### config.mk
export PLATFORM = ihp-sg13g2
export DESIGN_NAME = shift_rot_pipe
export DESIGN_NICKNAME = d
export VERILOG_FILES = /design/src/rtl/shift_rot_pipe.sv
export SDC_FILE = /design/constraint.sdc
export NUM_CORES = 1
export LEC_CHECK = 0
export BUFFER_PORTS_ARGS = -buffer_cell sg13g2_buf_4
export CAP_MARGIN = 40
export CORE_MARGIN = 18
export CORE_UTILIZATION = 45
export CTS_BUF_LIST = sg13g2_buf_2 sg13g2_buf_4 sg13g2_buf_8
export DETAILED_ROUTE_END_ITERATION = 6
export SLEW_MARGIN = 20
export SYNTH_ARGS = -nofsm -noshare
export SYNTH_HDL_FRONTEND = slang
export SYNTH_SLANG_ARGS = --single-unit
### constraint.sdc
create_clock -name clk -period 3 [get_ports clk]
set_input_delay 0.75 -clock clk [delete_from_list [all_inputs] [get_ports clk]]
set_output_delay 0.75 -clock clk [all_outputs]
set_load 0.01 [all_outputs]
### src/rtl/shift_rot_pipe.sv
// Pipelined log shifter/rotator (ROL/SLL/ROR/SRL), one registered stage per amount bit; latency SHW cycles.
// All stages advance together when the output slot is free or consumed; a stalled output freezes the pipe.
module shift_rot_pipe #(
    parameter  int WIDTH = 16,
    localparam int SHW   = $clog2(WIDTH)
) (
    input  logic             clk,
    input  logic             rst,
    input  logic             flush,
    input  logic             in_valid,
    output logic             in_ready,
    input  logic [WIDTH-1:0] in_data,
    input  logic [SHW-1:0]   in_amt,
    input  logic [1:0]       in_op,
    output logic             out_valid,
    input  logic             out_ready,
    output logic [WIDTH-1:0] out_data,
    output logic [SHW:0]     occupancy
);

    logic [SHW-1:0]            vld_q, vld_d;
    logic [SHW-1:0][WIDTH-1:0] dat_q, dat_d;
    // The last stage only delivers its result, so op/amt stop one stage short.
    logic [SHW-2:0][SHW-1:0]   amt_q, amt_d;
    logic [SHW-2:0][1:0]       op_q, op_d;
    logic [SHW:0]              occ_d;
    logic                      advance;
    logic                      accept;

    // sh is either 0 or a single power of two; 0 returns d unchanged for every op.
    function automatic logic [WIDTH-1:0] stage_shift(input logic [WIDTH-1:0] d,
                                                     input logic [1:0]       op,
                                                     input logic [SHW-1:0]   sh);
        logic [WIDTH-1:0] r;
        unique case (op)
            2'b00:   r = (d << sh) | (d >> (WIDTH - int'(sh)));
            2'b01:   r = d << sh;
            2'b10:   r = (d >> sh) | (d << (WIDTH - int'(sh)));
            default: r = d >> sh;
        endcase
        return r;
    endfunction

    function automatic logic [SHW:0] popcnt(input logic [SHW-1:0] v);
        logic [SHW:0] c;
        c = '0;
        for (int i = 0; i < SHW; i++) begin
            c = c + {{SHW{1'b0}}, v[i]};
        end
        return c;
    endfunction

    assign advance   = !vld_q[SHW-1] || out_ready;
    assign in_ready  = advance && !flush;
    assign accept    = in_valid && in_ready;
    assign out_valid = vld_q[SHW-1];
    assign out_data  = dat_q[SHW-1];

    always_comb begin
        vld_d = vld_q;
        dat_d = dat_q;
        amt_d = amt_q;
        op_d  = op_q;
        if (advance) begin
            vld_d[0] = accept;
            dat_d[0] = stage_shift(in_data, in_op, in_amt & SHW'(1));
            amt_d[0] = in_amt;
            op_d[0]  = in_op;
            for (int k = 1; k < SHW; k++) begin
                vld_d[k] = vld_q[k-1];
                dat_d[k] = stage_shift(dat_q[k-1], op_q[k-1], amt_q[k-1] & SHW'(1 << k));
            end
            for (int k = 1; k < SHW - 1; k++) begin
                amt_d[k] = amt_q[k-1];
                op_d[k]  = op_q[k-1];
            end
        end
        if (flush) begin
            vld_d = '0;
        end
        occ_d = popcnt(vld_d);
    end

    always_ff @(posedge clk or posedge rst) begin
        if (rst) begin
            vld_q     <= '0;
            dat_q     <= '0;
            amt_q     <= '0;
            op_q      <= '0;
            occupancy <= '0;
        end else begin
            vld_q     <= vld_d;
            dat_q     <= dat_d;
            amt_q     <= amt_d;
            op_q      <= op_d;
            occupancy <= occ_d;
        end
    end

endmodule
==> flow_summary.toml <==
[power]
p_int_mw = 2.21
p_per_area_nw_per_um2 = 294
p_switching_mw = 0.503
p_sw_share_pct = 18.5
p_leak_nw = 649
peakVddDrop_mv = 3.34
p_clk_share_pct = 25.9
p_seq_share_pct = 62.8
p_comb_share_pct = 11.3

[floorplan]
io_pins = 50
die_w_microns = 174
dieArea_sq_um = 30400
taps = 0
die_h_microns = 174
rows = 36
start_util_pct = 45.9
core_area_sq_um = 18700

[timing]
fin_crit_ns = 1.88
setup_viol = 0
max_freq_ghz = 0.532
worst_pin_slew_ns = 0.239
drv_slew = 0
rsz0062_at_grt = "false"
hold_violations = 0
drv_fanout = 1
slew-limit-headroom_pct = 90.5
min_period_over_period_pct = 62.6
skew_ns = 0.00417
tns_ns = 0

[placement]
hpwlAfterDp_mm = 10.9
dp_cells = 551
io_buffers = 47
dpl_cell_area_sq_um = 8760
gp_congestion = 0.490

[global_routing]
grt_overflow = 0
grt_max_degree = 17
grt_pass1_vias = 3697
antenna_found_initial = 0
grt_pass1_wl_mm = 22.4
track_usage_pct = 6.25

[worst_setup_path]
crit_type = "in -> out"
start_kind = "primary input"
cp_common_cell = "buf_4"
required_ns = 2.25
cp.arrival_ns = 1.13
critPathMaxStageDelay_ns = 0.16
slowest_stage = "nor2b_2"
crit_fanout = 7
crit_path_end_kind = "primary output"
path_cells = "buf_4 -> nor2b_2 -> nor2_1 -> buf_4"

[finish]
fin_nets = 597
antenna_cells = 0
finalInstanceArea_sq_um = 9230
syn_to_final_growth_pct = 7.23
utilization_pct = 49.2
drive_above_1_share_pct = 13.4
layout.cells.non_filler = 581

[yosys]
ys_seq_elements = 83
synth_cell_types = 29
yosysMostFrequentCell = "o21ai_1"
seq_area_frac_synth_pct = 47.3
synthFlopType = "dfrbpq_1"
syn_inst = 496
synth_warnings = 1
syn_area_sq_um = 8600
ys_top_cells_by_area = "dfrbpq_1 47%, o21ai_1 11%, mux2_1 8.4%"
synth_top_area_share_pct = 47.3
yosysTopAreaCell = "dfrbpq_1"
synth_commonest_cells = "103 x o21ai_1, 83 x dfrbpq_1, 59 x nand2_1"
syn_avg_cell_area_sq_um = 17.3

[drt]
drtIter0Drc = 210
post_drt_wl_per_cell_microns = 23.6
routed-via-count = 3685
drt_first_pass_iters = 4
wirelength_mm = 13.7
via_per_inst = 6.34
drcViolationCount = 0
postRouteAntennaNets = 0

[clocking]
clk_pin_slew_ns = 0.03
htreeDepth = 4
post_cts_resized = 0
cts_hold_buf = 0
numCtsBuffers = 17
cts_buffer_depth = 2
cts_root_buffer = "buf_4"
cts.sinks = 83
clock_latency_ns = 0.34
cts_tree = "done"
postCtsSetupBuffers = 0

[hold_path]
hp-class = "reg -> reg"

[job]
drv_cap = 0

[run_status]
violations = "fanout limit"
status = "finished, violations left"
==> registers in the layout, summed over array words and instances (netlist names) <==
| name | flops |
|---|---|
| dat_q | 48 |
| out_data | 16 |
| amt_q | 6 |
| op_q | 6 |
| vld_q | 4 |
| occupancy | 3 |
==> cell usage in the layout (no fill, tap or decap) <==
cell	n
inv_2	5
a21oi_1	20
or2_1	35
inv_1	36
nor4_1	1
tielo	2
nor2b_2	3
nor2_1	4
nand3_1	17
a21o_1	1
buf_8	16
xnor2_1	2
and2_1	1
dfrbpq_1	83
a221oi_1	15
o21ai_1	103
nand2b_2	1
a21oi_2	2
buf_1	64
nand2b_1	1
nor2b_1	2
mux2_1	40
nand2_2	3
buf_4	48
nand2_1	59
a22oi_1	16
nor3_1	1
==> worst paths after layout <==
path	endpoint	slack [ns]	cells after the start	from
worst max-delay path	in_ready	1.12	4	out_ready
worst min-delay path	amt_q[6]$_DFFE_PP0P_	0.28	2	amt_q[2]$_DFFE_PP0P_
worst max register to register	dat_q[10]$_DFFE_PP0P_	1.61	7	vld_q[3]$_DFF_PP0_
worst min register to register	amt_q[6]$_DFFE_PP0P_	0.28	2	amt_q[2]$_DFFE_PP0P_
max in group asynchronous	dat_q[6]$_DFFE_PP0P_	1.57	5	rst
min in group asynchronous	op_q[2]$_DFFE_PP0P_	0.76	2	rst
==> through the flow <==
| stage | hold slack, ns | setup WS [ns] | power (mW) |
|---|---|---|---|
| after CTS | 0.282 | 1.10 | 2.74 |
| after global routing | 0.297 | 1.09 | 2.82 |
| final | 0.282 | 1.12 | 2.71 |
| after floorplan | 0.262 | 0.604 | 1.93 |
| after detailed placement | 0.275 | 1.08 | 2.03 |
| after global placement | 0.273 | 1.15 | 2.02 |
==> metal layers <==
layer   wire length (microns)  GRT usage (%)  part of all wire, %  vias to the layer above
Metal1                      -              -                    -                     1920
Metal4                    653          0.387                  4.8                        2
Metal2                   7280           16.3                   53                     1663
Metal5                      6              0                0.044                        -
Metal3                   5790           9.23                   42                      100
==> power by group through the flow <==
stage	Clock, mW	Combinational [mW]	Sequential, mW
global route	0.766	0.340	1.72
floorplan	0	0.242	1.69
finish	0.703	0.306	1.70
global placement	0	0.302	1.71
CTS	0.722	0.309	1.71
detailed placement	0	0.308	1.72
==> final cells by class <==
class / count / area (sq um)
clock inverter: 13 / 70.8
multi-input combinational: 327 / 3370
tie: 2 / 14.5
inverter: 28 / 161
sequential: 83 / 4070
timing repair buffer: 111 / 1150
fill: 1079 / 9520
clock buffer: 17 / 392
==> cell families (layout without fill, tap and decap cells) <==
group | count (synthesis) | count (layout) | share of synthesized area, %
multiplexers | 40 | 40 | 8.44
other | 1 | 2 | 0.0844
AND/OR/NAND/NOR | 128 | 128 | 12.4
XOR/XNOR | 2 | 2 | 0.337
buffers and inverters | 85 | 169 | 13.4
AO/OA/AOI/OAI | 157 | 157 | 18.0
flip-flops | 83 | 83 | 47.3
==> worst max-delay path: cells and delay by family <==
family / cells / cell delay [ns]
buffers and inverters: 2 / 0.15
and+or+nand+nor: 2 / 0.23
Note: power is estimated with default switching activity, not from simulation.
